`src/rtl/stream_mem_loader_if.sv`:
```
// rtl/stream_mem_loader_if.sv - host FIFO, controller and memory write signals of the memory loader
interface stream_mem_loader_if #(
    parameter int DATA_WIDTH     = 32,
    parameter int NU_COUNT       = 4,
    parameter int INST_MEM_DEPTH = 8,
    parameter int W_MEM_DEPTH    = 8,
    parameter int XY_MEM_DEPTH   = 8
);
    logic                      buffer_empty;
    logic [DATA_WIDTH-1:0]     buffer_data;
    logic                      buffer_read_enable;
    logic                      controller_active;
    logic                      controller_start;
    logic                      inst_write_enable;
    logic [INST_MEM_DEPTH-1:0] inst_write_addr;
    logic [NU_COUNT-1:0]       w_write_enable;
    logic [W_MEM_DEPTH-1:0]    w_write_addr;
    logic                      xy_write_enable;
    logic [XY_MEM_DEPTH-1:0]   xy_write_addr;
    logic [DATA_WIDTH-1:0]     write_data;
    logic                      busy;
    logic                      error;

    modport master (
        input  buffer_empty, buffer_data, controller_active,
        output buffer_read_enable, controller_start,
               inst_write_enable, inst_write_addr,
               w_write_enable, w_write_addr,
               xy_write_enable, xy_write_addr,
               write_data, busy, error
    );

    modport slave (
        output buffer_empty, buffer_data, controller_active,
        input  buffer_read_enable, controller_start,
               inst_write_enable, inst_write_addr,
               w_write_enable, w_write_addr,
               xy_write_enable, xy_write_addr,
               write_data, busy, error
    );
endinterface

```
`src/rtl/stream_mem_loader.sv`:
```
// rtl/stream_mem_loader.sv - parses header+payload packets from the host FIFO into the accelerator memories
module stream_mem_loader #(
    parameter int DATA_WIDTH     = 32,
    parameter int NU_COUNT       = 4,
    parameter int INST_MEM_DEPTH = 8,
    parameter int W_MEM_DEPTH    = 8,
    parameter int XY_MEM_DEPTH   = 8
) (
    input  logic                clk,
    input  logic                reset,
    stream_mem_loader_if.master bus
);

    typedef enum logic [1:0] {HEADER, PAYLOAD, DRAIN} state_t;

    localparam logic [1:0] T_INST = 2'b00;
    localparam logic [1:0] T_W    = 2'b01;
    localparam logic [1:0] T_XY   = 2'b10;
    localparam logic [1:0] T_CTRL = 2'b11;

    localparam int NU_W = (NU_COUNT > 1) ? $clog2(NU_COUNT) : 1;

    // Memory sizes at 13 bits so base+length can be checked without wrapping
    localparam logic [12:0] INST_LIMIT = 13'(1) << INST_MEM_DEPTH;
    localparam logic [12:0] W_LIMIT    = 13'(1) << W_MEM_DEPTH;
    localparam logic [12:0] XY_LIMIT   = 13'(1) << XY_MEM_DEPTH;
    localparam logic [6:0]  NU_LIMIT   = 7'(NU_COUNT);

    state_t                    state_q, state_d;
    logic [1:0]                target_q, target_d;
    logic [NU_W-1:0]           nu_q, nu_d;
    logic [11:0]               ptr_q, ptr_d;
    logic [11:0]               rem_q, rem_d;
    logic                      inst_we_q, inst_we_d;
    logic [NU_COUNT-1:0]       w_we_q, w_we_d;
    logic                      xy_we_q, xy_we_d;
    logic [INST_MEM_DEPTH-1:0] inst_addr_q, inst_addr_d;
    logic [W_MEM_DEPTH-1:0]    w_addr_q, w_addr_d;
    logic [XY_MEM_DEPTH-1:0]   xy_addr_q, xy_addr_d;
    logic [DATA_WIDTH-1:0]     wdata_q, wdata_d;
    logic                      start_q, start_d;
    logic                      error_q, error_d;

    logic [1:0]  hdr_target;
    logic [5:0]  hdr_nu;
    logic [11:0] hdr_len;
    logic [11:0] hdr_base;
    logic [12:0] hdr_end;
    logic [12:0] hdr_limit;
    logic        hdr_illegal;
    logic        hdr_stall;
    logic        pop;

    // The head word is only meaningful as a header while in HEADER
    assign hdr_target = bus.buffer_data[31:30];
    assign hdr_nu     = bus.buffer_data[29:24];
    assign hdr_len    = bus.buffer_data[23:12];
    assign hdr_base   = bus.buffer_data[11:0];
    assign hdr_end    = {1'b0, hdr_base} + {1'b0, hdr_len};

    // Size of the memory the header targets
    always_comb begin
        hdr_limit = INST_LIMIT;
        case (hdr_target)
            T_W:     hdr_limit = W_LIMIT;
            T_XY:    hdr_limit = XY_LIMIT;
            default: hdr_limit = INST_LIMIT;
        endcase
    end

    assign hdr_illegal = ((hdr_target == T_W) && ({1'b0, hdr_nu} >= NU_LIMIT)) ||
                         (hdr_end > hdr_limit);

    // Instruction memory may not be rewritten under a running controller
    assign hdr_stall = (hdr_target == T_INST) && bus.controller_active;

    // Gated by reset so no word is consumed while the block is held in reset
    assign pop = reset && !bus.buffer_empty && ((state_q != HEADER) || !hdr_stall);

    assign bus.buffer_read_enable = pop;
    assign bus.controller_start   = start_q;
    assign bus.inst_write_enable  = inst_we_q;
    assign bus.inst_write_addr    = inst_addr_q;
    assign bus.w_write_enable     = w_we_q;
    assign bus.w_write_addr       = w_addr_q;
    assign bus.xy_write_enable    = xy_we_q;
    assign bus.xy_write_addr      = xy_addr_q;
    assign bus.write_data         = wdata_q;
    assign bus.error              = error_q;
    assign bus.busy               = (state_q != HEADER) || inst_we_q || (|w_we_q) || xy_we_q;

    // Packet parser: header decode, payload write scheduling and drain of rejected packets
    always_comb begin
        state_d     = state_q;
        target_d    = target_q;
        nu_d        = nu_q;
        ptr_d       = ptr_q;
        rem_d       = rem_q;
        inst_we_d   = 1'b0;
        w_we_d      = '0;
        xy_we_d     = 1'b0;
        inst_addr_d = inst_addr_q;
        w_addr_d    = w_addr_q;
        xy_addr_d   = xy_addr_q;
        wdata_d     = wdata_q;
        start_d     = 1'b0;
        error_d     = error_q;

        case (state_q)
            HEADER: begin
                if (pop) begin
                    if (hdr_target == T_CTRL) begin
                        start_d = 1'b1;
                    end else if (hdr_len != 12'd0) begin
                        if (hdr_illegal) begin
                            error_d = 1'b1;
                            rem_d   = hdr_len;
                            state_d = DRAIN;
                        end else begin
                            target_d = hdr_target;
                            nu_d     = hdr_nu[NU_W-1:0];
                            ptr_d    = hdr_base;
                            rem_d    = hdr_len;
                            state_d  = PAYLOAD;
                        end
                    end
                end
            end
            PAYLOAD: begin
                if (pop) begin
                    wdata_d = bus.buffer_data;
                    case (target_q)
                        T_INST: begin
                            inst_we_d   = 1'b1;
                            inst_addr_d = ptr_q[INST_MEM_DEPTH-1:0];
                        end
                        T_W: begin
                            w_we_d   = NU_COUNT'(1) << nu_q;
                            w_addr_d = ptr_q[W_MEM_DEPTH-1:0];
                        end
                        default: begin
                            xy_we_d   = 1'b1;
                            xy_addr_d = ptr_q[XY_MEM_DEPTH-1:0];
                        end
                    endcase
                    ptr_d = ptr_q + 12'd1;
                    rem_d = rem_q - 12'd1;
                    if (rem_q == 12'd1) begin
                        state_d = HEADER;
                    end
                end
            end
            DRAIN: begin
                if (pop) begin
                    rem_d = rem_q - 12'd1;
                    if (rem_q == 12'd1) begin
                        state_d = HEADER;
                    end
                end
            end
            default: state_d = HEADER;
        endcase
    end

    // State and registered outputs; reset abandons any partial packet
    always_ff @(posedge clk or negedge reset) begin
        if (!reset) begin
            state_q     <= HEADER;
            target_q    <= T_INST;
            nu_q        <= '0;
            ptr_q       <= '0;
            rem_q       <= '0;
            inst_we_q   <= 1'b0;
            w_we_q      <= '0;
            xy_we_q     <= 1'b0;
            inst_addr_q <= '0;
            w_addr_q    <= '0;
            xy_addr_q   <= '0;
            wdata_q     <= '0;
            start_q     <= 1'b0;
            error_q     <= 1'b0;
        end else begin
            state_q     <= state_d;
            target_q    <= target_d;
            nu_q        <= nu_d;
            ptr_q       <= ptr_d;
            rem_q       <= rem_d;
            inst_we_q   <= inst_we_d;
            w_we_q      <= w_we_d;
            xy_we_q     <= xy_we_d;
            inst_addr_q <= inst_addr_d;
            w_addr_q    <= w_addr_d;
            xy_addr_q   <= xy_addr_d;
            wdata_q     <= wdata_d;
            start_q     <= start_d;
            error_q     <= error_d;
        end
    end

endmodule

```
`src/flat_wrapper.sv`:
```
// flat-port wrapper written by rule: the top's interface ports become plain ports
module stream_mem_loader_flat 
#(
    parameter int DATA_WIDTH     = 32,
    parameter int NU_COUNT       = 4,
    parameter int INST_MEM_DEPTH = 8,
    parameter int W_MEM_DEPTH    = 8,
    parameter int XY_MEM_DEPTH   = 8
)
  (clk, reset, bus_buffer_empty, bus_buffer_data, bus_controller_active, bus_buffer_read_enable, bus_controller_start, bus_inst_write_enable, bus_inst_write_addr, bus_w_write_enable, bus_w_write_addr, bus_xy_write_enable, bus_xy_write_addr, bus_write_data, bus_busy, bus_error);
  stream_mem_loader_if #(.DATA_WIDTH(DATA_WIDTH), .NU_COUNT(NU_COUNT), .INST_MEM_DEPTH(INST_MEM_DEPTH), .W_MEM_DEPTH(W_MEM_DEPTH), .XY_MEM_DEPTH(XY_MEM_DEPTH)) bus_i ();
  input  logic clk;
  input  logic reset;
  input wire logic [$bits(bus_i.buffer_empty)-1:0] bus_buffer_empty;
  input wire logic [$bits(bus_i.buffer_data)-1:0] bus_buffer_data;
  input wire logic [$bits(bus_i.controller_active)-1:0] bus_controller_active;
  output wire logic [$bits(bus_i.buffer_read_enable)-1:0] bus_buffer_read_enable;
  output wire logic [$bits(bus_i.controller_start)-1:0] bus_controller_start;
  output wire logic [$bits(bus_i.inst_write_enable)-1:0] bus_inst_write_enable;
  output wire logic [$bits(bus_i.inst_write_addr)-1:0] bus_inst_write_addr;
  output wire logic [$bits(bus_i.w_write_enable)-1:0] bus_w_write_enable;
  output wire logic [$bits(bus_i.w_write_addr)-1:0] bus_w_write_addr;
  output wire logic [$bits(bus_i.xy_write_enable)-1:0] bus_xy_write_enable;
  output wire logic [$bits(bus_i.xy_write_addr)-1:0] bus_xy_write_addr;
  output wire logic [$bits(bus_i.write_data)-1:0] bus_write_data;
  output wire logic [$bits(bus_i.busy)-1:0] bus_busy;
  output wire logic [$bits(bus_i.error)-1:0] bus_error;
  assign bus_i.buffer_empty = bus_buffer_empty;
  assign bus_i.buffer_data = bus_buffer_data;
  assign bus_i.controller_active = bus_controller_active;
  assign bus_buffer_read_enable = bus_i.buffer_read_enable;
  assign bus_controller_start = bus_i.controller_start;
  assign bus_inst_write_enable = bus_i.inst_write_enable;
  assign bus_inst_write_addr = bus_i.inst_write_addr;
  assign bus_w_write_enable = bus_i.w_write_enable;
  assign bus_w_write_addr = bus_i.w_write_addr;
  assign bus_xy_write_enable = bus_i.xy_write_enable;
  assign bus_xy_write_addr = bus_i.xy_write_addr;
  assign bus_write_data = bus_i.write_data;
  assign bus_busy = bus_i.busy;
  assign bus_error = bus_i.error;
  stream_mem_loader #(.DATA_WIDTH(DATA_WIDTH), .NU_COUNT(NU_COUNT), .INST_MEM_DEPTH(INST_MEM_DEPTH), .W_MEM_DEPTH(W_MEM_DEPTH), .XY_MEM_DEPTH(XY_MEM_DEPTH)) u_core (.clk(clk), .reset(reset), .bus(bus_i));
endmodule
```
`config.mk`:
```
export PLATFORM = ihp-sg13g2
export DESIGN_NAME = stream_mem_loader_flat
export DESIGN_NICKNAME = d
export VERILOG_FILES = /design/src/rtl/stream_mem_loader_if.sv /design/src/rtl/stream_mem_loader.sv /design/src/flat_wrapper.sv
export SDC_FILE = /design/constraint.sdc
export NUM_CORES = 1
export LEC_CHECK = 0
export BUFFER_PORTS_ARGS = -buffer_cell sg13g2_buf_2
export CORE_MARGIN = 25
export CORE_UTILIZATION = 56
export DETAILED_ROUTE_END_ITERATION = 6
export HOLD_SLACK_MARGIN = 0.12
export PLACE_DENSITY = 0.93
export SYNTH_ARGS = -nofsm -noshare
export SYNTH_HDL_FRONTEND = slang
export SYNTH_SLANG_ARGS = --single-unit
```
`constraint.sdc`:
```
create_clock -name clk -period 2.4 [get_ports clk]
set_input_delay 0.36 -clock clk [delete_from_list [all_inputs] [get_ports clk]]
set_output_delay 0.36 -clock clk [all_outputs]
set_load 0.05 [all_outputs]
```
==> run summary, run 1 <==
max_cap viols: 0
CP required: 2590 ps
crit path cell chain: buf_2 -> a21o_1 -> a221oi_1 -> nor4_1 -> nor4_1 -> nor4_2 -> or4_1 -> o21ai_1 -> buf_1 -> a21oi_2 -> a221oi_1
I/O pin count: 102
htree depth: 4
die height: 174 um
Congestion Overflow GR: 0
n_taps: 0
Power per Cell Area: 388 nW/um^2
cells on worst reg2reg path: 9
cts bufs inserted: 17
Resized cells post-CTS: 0
final hold violations: 0
Routed WL per cell: 31.0 um
clock transition at the registers of the reported paths: 40 ps
Startpoint Class: input pin
Starting Density: 57.5%
Post-layout nets: 618
Post-Synthesis Cells: 461
largest family of logic cells by synthesized area: simple AND/OR/NAND/NOR gates
max-fanout violation count: 1
RSZ-0062 raised after global routing: false
synth unique cells: 37
DR vias: 3990
Residual DRC: 0
Antenna Nets Post-Route: 0
slew margin rel.: 89.5%
DP Cell Count: 563
total power: 3.74 mW
clk root buf: buf_4
die area: 30100 um^2
final setup violation count: 0
hold buffer count at CTS: 0
Commonest cells post-synth: dfrbpq_1 (90), mux2_1 (53), o21ai_1 (45), nand2_1 (28), nor2_1 (27)
Sink Count: 90
CP endpoint kind: register
Mapped Nets: 497
largest net degree at the start of global routing: 17
total negative slack: 0 ps
failing checks: fanout limit
Area Overhead vs Synth: 12.8%
Main synth FF type: dfrbpq_1
clock buffer depth: 2
status: finished, violations left
CP max-delay cell: or4_1
IO Port Bufs: 101
sequential area share after synthesis: 51.6%
initial DRC count: 250
xor-xnor portion of the synthesized cell area: 1.02%
Compound-Gate Fraction of Synth Area: 11.3%
Synth top area share: 51.6%
FMAX: 515 MHz
Syn Area/Cell: 18.5 um^2
Min Clock Period, post-route: 1940 ps
worst skew pair latency: 340 ps
DRT Wirelength: 18.2 mm
TritonRoute pass-1 iters: 4
worst min-delay path class: in2reg
total track usage: 8.05%
Slew Viols, Final: 0
Setup Crit Path Kind: in2reg
vias in the first global route: 3858
Post-Syn Area: 8550 um^2
Site Rows: 32
Worst-Margin Slew: 262 ps
initial antenna violation count: 0
Final period util: 81.0%
post-synthesis mux area share: 11.5%
hold depth: 2
Layout Skew: 3.33 ps
final cell count without fillers: 586
first-pass GRT wire length: 27.6 mm
Synth area leader: dfrbpq_1
DP HPWL: 14.9 mm
ranking of synthesized cells by area: dfrbpq_1 (52%), mux2_1 (11%), o21ai_1 (4.8%)
Simple-Gate Fraction of Synth Area: 17.3%
crit-path max FO: 8
post-CTS setup buffers: 0
Arr. time, crit path: 2130 ps
Die Wd: 174 um
synth warn: 1
synthesized flop and latch total: 90
core area: 14900 um^2
ANT cells: 0
most common cell in the netlist: dfrbpq_1
GPL Wtd Cong: 0.535
layout cell share with drive strength beyond 1: 22.2%
Lkg Pwr: 391 nW
via/cell ratio: 6.81
CP max stage delay: 270 ps
CTS tree: built
maximum vdd drop: 6.29 mV
[layer usage]
layer	global-route usage, %	wire length [um]	up-vias
Metal1	-	-	1947
Metal2	21.2	9290	1830
Metal3	11.6	7510	211
Metal4	0.466	1360	2
Metal5	0	2	-
[worst max-delay path: cells and delay by family]
kind | cells | cell delay, ps
and+or+nand+nor | 4 | 780
AOI/OAI and AO/OA | 5 | 720
buffers and inverters | 2 | 290
[power breakdown]
group	internal [mW]	switching (mW)
combinational	0.202	0.353
sequential	2.23	0.0810
clock	0.510	0.363
[cell type report]
class                   count  area (um^2)
repair buffers            141         1210
inverters                  17         92.5
clock buffers              17          392
multi-input cells         315         3510
fillers                   704         5220
flip-flops and latches     90         4410
clock inverters             6         32.7
[flip-flops by register name (all words and copies together), names as in the netlist, 4 cells and up]
| register | flops |
|---|---|
| u_core.bus.w_write_enable | 4 |
| u_core.bus.write_data | 32 |
| u_core.bus.w_write_addr | 8 |
| u_core.ptr_q | 8 |
| u_core.bus.xy_write_addr | 8 |
| u_core.rem_q | 12 |
| u_core.bus.inst_write_addr | 8 |
[placed cells by master, fill, tap and decap left out, types with 12 or more instances in the layout]
cell type | Yosys | final
nor3_1 | 19 | 19
nand3_1 | 12 | 12
a21oi_1 | 19 | 19
nor2_1 | 27 | 27
dfrbpq_1 | 90 | 90
inv_1 | 17 | 23
nand2_1 | 28 | 28
buf_8 | 6 | 16
o21ai_1 | 45 | 45
buf_2 | 7 | 101
mux2_1 | 53 | 53
nor4_1 | 16 | 16
and2_1 | 13 | 13
buf_1 | 19 | 40
[cells by family after synthesis]
group	Yosys count
buffers and inverters	56
AOI/OAI and AO/OA	94
and+or+nand+nor	161
muxes	54
DFF	90
xor gates and xnor gates	6
[worst paths after layout]
kind                                             startpoint                           to  slack [ps]
worst max-delay path                     bus_buffer_data[0]              u_core.ptr_q[1]         460
min in group asynchronous                             reset  u_core.bus.xy_write_addr[2]         240
max in group asynchronous                             reset     u_core.bus.write_data[8]        1230
worst min-delay path                    bus_buffer_data[25]    u_core.bus.write_data[25]         220
worst min register to register  u_core.bus.xy_write_addr[5]  u_core.bus.xy_write_addr[5]         280
worst max register to register              u_core.rem_q[0]             u_core.rem_q[11]         700
[per-stage QoR]
| stage | hold slack (ps) | worst slack (ps) | cell area, um^2 | util [%] |
|---|---|---|---|---|
| 6_report | 225 | 457 | 9640 | 64.9 |
| 5_1_grt | 191 | 421 | 9640 | 64.9 |
| 4_1_cts | 212 | 528 | 9640 | 64.9 |
| 3_5_place_dp | 276 | 178 | 9220 | 62.0 |
| 3_3_place_gp | 273 | 299 | 9220 | 62.0 |
| 2_1_floorplan | 262 | 507 | 8550 | - |
Power figures use the tool's default switching activity.
==> inputs of run 2 (changes only) <==
--- a/config.mk
+++ b/config.mk
@@ -7,10 +7,10 @@
 export LEC_CHECK = 0
 export BUFFER_PORTS_ARGS = -buffer_cell sg13g2_buf_2
 export CORE_MARGIN = 25
-export CORE_UTILIZATION = 56
+export CORE_UTILIZATION = 50
 export DETAILED_ROUTE_END_ITERATION = 6
 export HOLD_SLACK_MARGIN = 0.12
-export PLACE_DENSITY = 0.93
+export PLACE_DENSITY = 0.89
 export SYNTH_ARGS = -nofsm -noshare
 export SYNTH_HDL_FRONTEND = slang
 export SYNTH_SLANG_ARGS = --single-unit
==> constraint.sdc (replaced) <==
create_clock -name clk -period 1.59 [get_ports clk]
set_input_delay 0.2385 -clock clk [delete_from_list [all_inputs] [get_ports clk]]
set_output_delay 0.2385 -clock clk [all_outputs]
set_load 0.05 [all_outputs]
==> run summary, run 2 (same netlist as run 1, synthesis figures left out) <==
status: finished, violations left
failing checks: fanout limit
Placed Area: 9830 um^2 (+6.7%)
IO Port Bufs: 101 (unchanged)
clock buffer depth: 2 (unchanged)
layout cell share with drive strength beyond 1: 23.4% (+1.2 points)
die height: 181 um (+4.2%)
n_taps: 0 (unchanged)
Clock power frac: 23.3% (about the same)
Sw Ratio: 21.8% (+0.50 points)
sequential share of power: 60.7% (-1.1 points)
Min Clock Period, post-route: 1540 ps
Starting Density: 51.1% (-6.4 points)
maximum vdd drop: 5.27 mV (-16%)
Final period util: 96.8%
P_sw: 1.26 mW (+58%)
post-route cell area: 10600 um^2 (+9.5%)
max-fanout violation count: 1 (unchanged)
Slew Viols, Final: 0 (unchanged)
core area: 16700 um^2 (+12%)
FMAX: 650 MHz
Sink Count: 90 (unchanged)
most frequent cells in the layout: buf_2 (109), buf_1 (94), dfrbpq_1 (90)
htree depth: 4 (unchanged)
filler instances: 829 (+18%)
Arr. time, crit path: 1730 ps (-400 ps)
Internal: 4.51 mW (+53%)
initial antenna violation count: 0 (unchanged)
I/O pin count: 102 (unchanged)
via/cell ratio: 6.49 (-4.6%)
most common cell after layout, fill and taps aside: buf_2
die area: 32700 um^2 (+8.5%)
Area Overhead vs Synth: 23.5%
cts bufs inserted: 17 (unchanged)
worst min-delay path class: in2reg
ANT cells: 0 (unchanged)
crit-path max FO: 8 (unchanged)
DRT Wirelength: 19.8 mm (+9.2%)
largest net degree at the start of global routing: 17 (unchanged)
slew margin rel.: 90.1% (+0.56 points)
first-pass GRT wire length: 30.0 mm (+8.6%)
Layout Skew: 5.67 ps (+2.34 ps)
CTS tree: built
Startpoint Class: input pin
final setup violation count: 0 (unchanged)
Util after Layout: 63.2% (-1.7 points)
clock transition at the registers of the reported paths: 40 ps (about the same)
clk root buf: buf_4
initial DRC count: 297 (+19%)
Site Rows: 34 (+6.3%)
Die Wd: 181 um (+4.2%)
DR vias: 4331 (+8.5%)
Lkg Pwr: 459 nW (+17%)
worst skew pair latency: 340 ps (about the same)
CP required: 1780 ps (-810 ps)
total power: 5.77 mW (+54%)
Power per Cell Area: 546 nW/um^2 (+41%)
DP HPWL: 15.7 mm (+4.9%)
Antenna Nets Post-Route: 0 (unchanged)
Residual DRC: 0 (unchanged)
GPL Wtd Cong: 0.518 (-3.1%)
area of the multi-input gates: 3580 um^2 (+2.1%)
Largest register FFs: 32 (unchanged)
total track usage: 7.99% (-0.059 points)
max_cap viols: 0 (unchanged)
Worst-Margin Slew: 248 ps (-14.2 ps)
Storage cell area: 4410 um^2 (unchanged)
Setup Crit Path Kind: in2reg
final hold violations: 0 (unchanged)
Post-layout nets: 699 (+13%)
CP endpoint kind: register
Routed WL per cell: 29.7 um (-4.0%)
Gate power share: 16.1% (+1.3 points)
TritonRoute pass-1 iters: 4 (unchanged)
vias in the first global route: 4291 (+11%)
Congestion Overflow GR: 0 (unchanged)
[run 2: final timing paths]
| path | start | to | slack [ps] | depth (start not counted) |
|---|---|---|---|---|
| hold / removal | bus_buffer_data[31] | u_core.bus.controller_start | 140 | 3 |
| setup / recovery | bus_buffer_data[4] | u_core.ptr_q[6] | 50 | 11 |
| hold reg to reg | u_core.bus.w_write_addr[3] | u_core.bus.w_write_addr[3] | 290 | 2 |
| min in group asynchronous | reset | u_core.rem_q[2] | 280 | 2 |
| setup reg to reg | u_core.state_q[0] | u_core.ptr_q[6] | 120 | 10 |
| max in group asynchronous | reset | u_core.bus.write_data[30] | 490 | 6 |
[run 2: metrics by stage]
step	setup TNS, ps	hold WS [ps]	std cells	setup slack, ps
3_5_place_dp	-3470	278	630	-281
4_1_cts	0	131	662	71.3
6_report	0	137	667	50.8
5_1_grt	-13.9	124	667	-13.2
3_3_place_gp	-2160	274	630	-185
2_1_floorplan	-1570	262	461	-156
[run 2: repair_timing]
action	4_1_cts	5_1_grt
gates resized for setup	0	13
endpoints found under the setup margin	0	19
hold buffers	9	1
setup buffers	0	4
hold endpoints to repair	11	1
[run 2: power by group through the flow]
stage	clock network, mW	logic [mW]	registers (mW)
floorplan	0	0.501	3.59
global placement	0	0.829	3.51
detailed placement	0	0.871	3.52
CTS	1.37	0.890	3.49
global route	1.46	1.02	3.52
finish	1.34	0.928	3.50
[run 2: critical path: stages]
cell	delay [ps]
buf_2	70
xor2_1	160
nand2_2	70
or4_2	280
a21o_1	130
a221oi_1	130
a22oi_1	170
o21ai_1	170
buf_8	120
o21ai_1	60
a22oi_1	110
[run 2: area by class of cell]
type	instances	area share, %
sequential	90	41.8
inverter	17	0.876
multi-input combinational	315	33.9
clock inverter	6	0.309
clock buffer	17	3.71
timing repair buffer	222	19.4
[run 2: per-layer routing]
metal | share of wire [%] | up-vias | wire [um] | global-route usage [%]
Metal3 | 42 | 215 | 8350 | 12.0
Metal5 | 0.19 | - | 37 | 0
Metal4 | 6.8 | 5 | 1350 | 0.175
Metal2 | 51 | 2001 | 10100 | 20.7
Metal1 | - | 2110 | - | -
==> inputs of run 3 (changes only) <==
--- a/config.mk
+++ b/config.mk
@@ -6,11 +6,13 @@
 export NUM_CORES = 1
 export LEC_CHECK = 0
 export BUFFER_PORTS_ARGS = -buffer_cell sg13g2_buf_2
+export CAP_MARGIN = 20
 export CORE_MARGIN = 25
-export CORE_UTILIZATION = 50
+export CORE_UTILIZATION = 51
+export CTS_BUF_LIST = sg13g2_buf_8
 export DETAILED_ROUTE_END_ITERATION = 6
 export HOLD_SLACK_MARGIN = 0.12
-export PLACE_DENSITY = 0.89
+export PLACE_DENSITY = 0.9
 export SYNTH_ARGS = -nofsm -noshare
 export SYNTH_HDL_FRONTEND = slang
 export SYNTH_SLANG_ARGS = --single-unit
==> run summary, run 3 (same netlist as run 1, synthesis figures left out) <==
RSZ-0062 raised after global routing: true
final cell count without fillers: 665 (-0.30%)
Starting Density: 53.3% (+2.1 points)
post-route cell area: 10500 um^2 (-0.17%)
Min Clock Period, post-route: 1760 ps (+224 ps)
Metal3 WL post-DR: 8.28 mm (-0.84%)
first-pass GRT wire length: 29.1 mm (-2.8%)
htree depth: 4 (unchanged)
TritonRoute pass-1 iters: 4 (unchanged)
Sink Count: 90 (unchanged)
Post-layout nets: 697 (-0.29%)
Power per Cell Area: 551 nW/um^2 (+0.85%)
area of the multi-input gates: 3600 um^2 (+0.46%)
Util after Layout: 65.7% (+2.5 points)
WL Metal2: 10.2 mm (+0.99%)
RR Endpoint: u_core.bus.inst_write_addr[5]
crit path cell chain: buf_16 -> xor2_1 -> nand2_2 -> or4_2 -> buf_1 -> a22oi_1 -> nor4_2 -> or4_1 -> o21ai_1 -> buf_4 -> a21oi_2 -> a221oi_1
failing checks: fanout limit, setup timing
total negative slack: -1680 ps (-1680 ps)
Hold EP: u_core.bus.write_data[26]
cells on worst reg2reg path: 5 (-5)
Startpoint Class: input pin
via/cell ratio: 6.65 (+2.4%)
r2r startpoint: u_core.state_q[0]
Die Wd: 179 um (-0.71%)
CTS tree: built
WL Metal4: 1.89 mm (+40%)
final setup violation count: 15 (+15)
status: finished, violations left
Layout Skew: 6.37 ps (+0.694 ps)
worst min-delay path class: in2reg
clk root buf: buf_8
most frequent cells in the layout: buf_2 (110), buf_1 (100), dfrbpq_1 (90)
pre-CTS setup slack: -338 ps (-57.1 ps)
R2R setup slack: 90 ps (-30 ps)
DP Cell Count: 634 (+0.63%)
max-fanout violation count: 1 (unchanged)
largest net degree at the start of global routing: 17 (unchanged)
CP max-delay cell: or4_2
worst skew pair latency: 230 ps (-110 ps)
Setup Crit Path Kind: in2reg
vias in the first global route: 4246 (-1.0%)
Storage cell area: 4410 um^2 (unchanged)
Residual DRC: 0 (unchanged)
CP max stage delay: 300 ps (+20 ps)
Final period util: 111% (+14 points)
clock buffer depth: 2 (unchanged)
IO Port Bufs: 101 (unchanged)
I/O pin count: 102 (unchanged)
Worst-Margin Slew: 264 ps (+16.1 ps)
DRT Wirelength: 20.4 mm (+2.7%)
max_cap viols: 0 (unchanged)
WHS: 206 ps (+68.5 ps)
GPL Wtd Cong: 0.533 (+2.8%)
Lkg Pwr: 427 nW (-6.8%)
Arr. time, crit path: 1850 ps (+120 ps)
die height: 179 um (-0.71%)
final hold violations: 0 (unchanged)
most common cell after layout, fill and taps aside: buf_2
Largest register FFs: 32 (unchanged)
CP endpoint kind: register
filler instances: 727 (-12%)
Antenna Nets Post-Route: 0 (unchanged)
die area: 32200 um^2 (-1.4%)
cts bufs inserted: 17 (unchanged)
Area Overhead vs Synth: 23.3%
initial antenna violation count: 0 (unchanged)
Critical Path Start: bus_buffer_data[4]
DP HPWL: 15.9 mm (+1.4%)
DR vias: 4421 (+2.1%)
hold depth: 2 (-1)
crit-path max FO: 7 (-1)
hold path start: bus_buffer_data[26]
FMAX: 567 MHz (-13%)
slew margin rel.: 89.5% (-0.64 points)
min setup slack post-route: -173 ps (-224 ps)
maximum vdd drop: 9.50 mV (+80%)
Placed Area: 9830 um^2 (about the same)
Routed WL per cell: 30.6 um (+3.0%)
total power: 5.81 mW (+0.67%)
layout cell share with drive strength beyond 1: 24.2% (+0.82 points)
ANT cells: 0 (unchanged)
CP required: 1670 ps (-110 ps)
total track usage: 8.17% (+0.18 points)
core area: 16000 um^2 (-4.0%)
n_taps: 0 (unchanged)
Slew Viols, Final: 0 (unchanged)
Site Rows: 33 (-2.9%)
clock transition at the registers of the reported paths: 30 ps (about the same)
Congestion Overflow GR: 0 (unchanged)
initial DRC count: 242 (-19%)
run 3: cell count changes in the layout (fill, tap and decap cells not counted), sizes merged:
cell,delta
dlygate4sd3,-10
buf,+8
run 3: area by class of cell:
type / count / share of cell area [%]
sequential: 90 / 41.8
inverter: 17 / 0.878
clock buffer: 17 / 3.80
multi-input combinational: 315 / 34.1
clock inverter: 6 / 0.310
timing repair buffer: 220 / 19.0
run 3: worst max-delay path: cells and delay by family:
kind / cells / cell delay, ps
buf+inv: 3 / 320
xor+xnor: 1 / 160
simple gates: 4 / 680
compound gates: 4 / 460
run 3: repair_timing:
item / 4_1_cts / 5_1_grt
resized for setup: 7 / 13
pin swaps: 9 / 15
setup endpoints to repair: 12 / 20
setup buffers: 5 / 3
hold buffers: 0 / 0
run 3: metal layers:
metal	GRT usage, %	up-vias	part of all wire, %
Metal3	12.1	263	41
Metal5	0	-	0
Metal4	0.567	0	9.3
Metal2	21.1	2058	50
Metal1	-	2100	-
run 3: how the worst max path moves through the flow:
| stage | end | cells after the start |
|---|---|---|
| after global placement | u_core.nu_q[1] | 12 |
| after detailed placement | u_core.nu_q[0] | 12 |
| after global routing | u_core.ptr_q[4] | 12 |
| after floorplan | u_core.ptr_q[4] | 12 |
| final | u_core.ptr_q[4] | 12 |
| after CTS | u_core.nu_q[0] | 11 |
run 3: where the power goes:
part           switching [mW]  internal [mW]  total, mW
clock network           0.574          0.790       1.36
logic                   0.566          0.373      0.939
registers               0.131           3.37       3.50
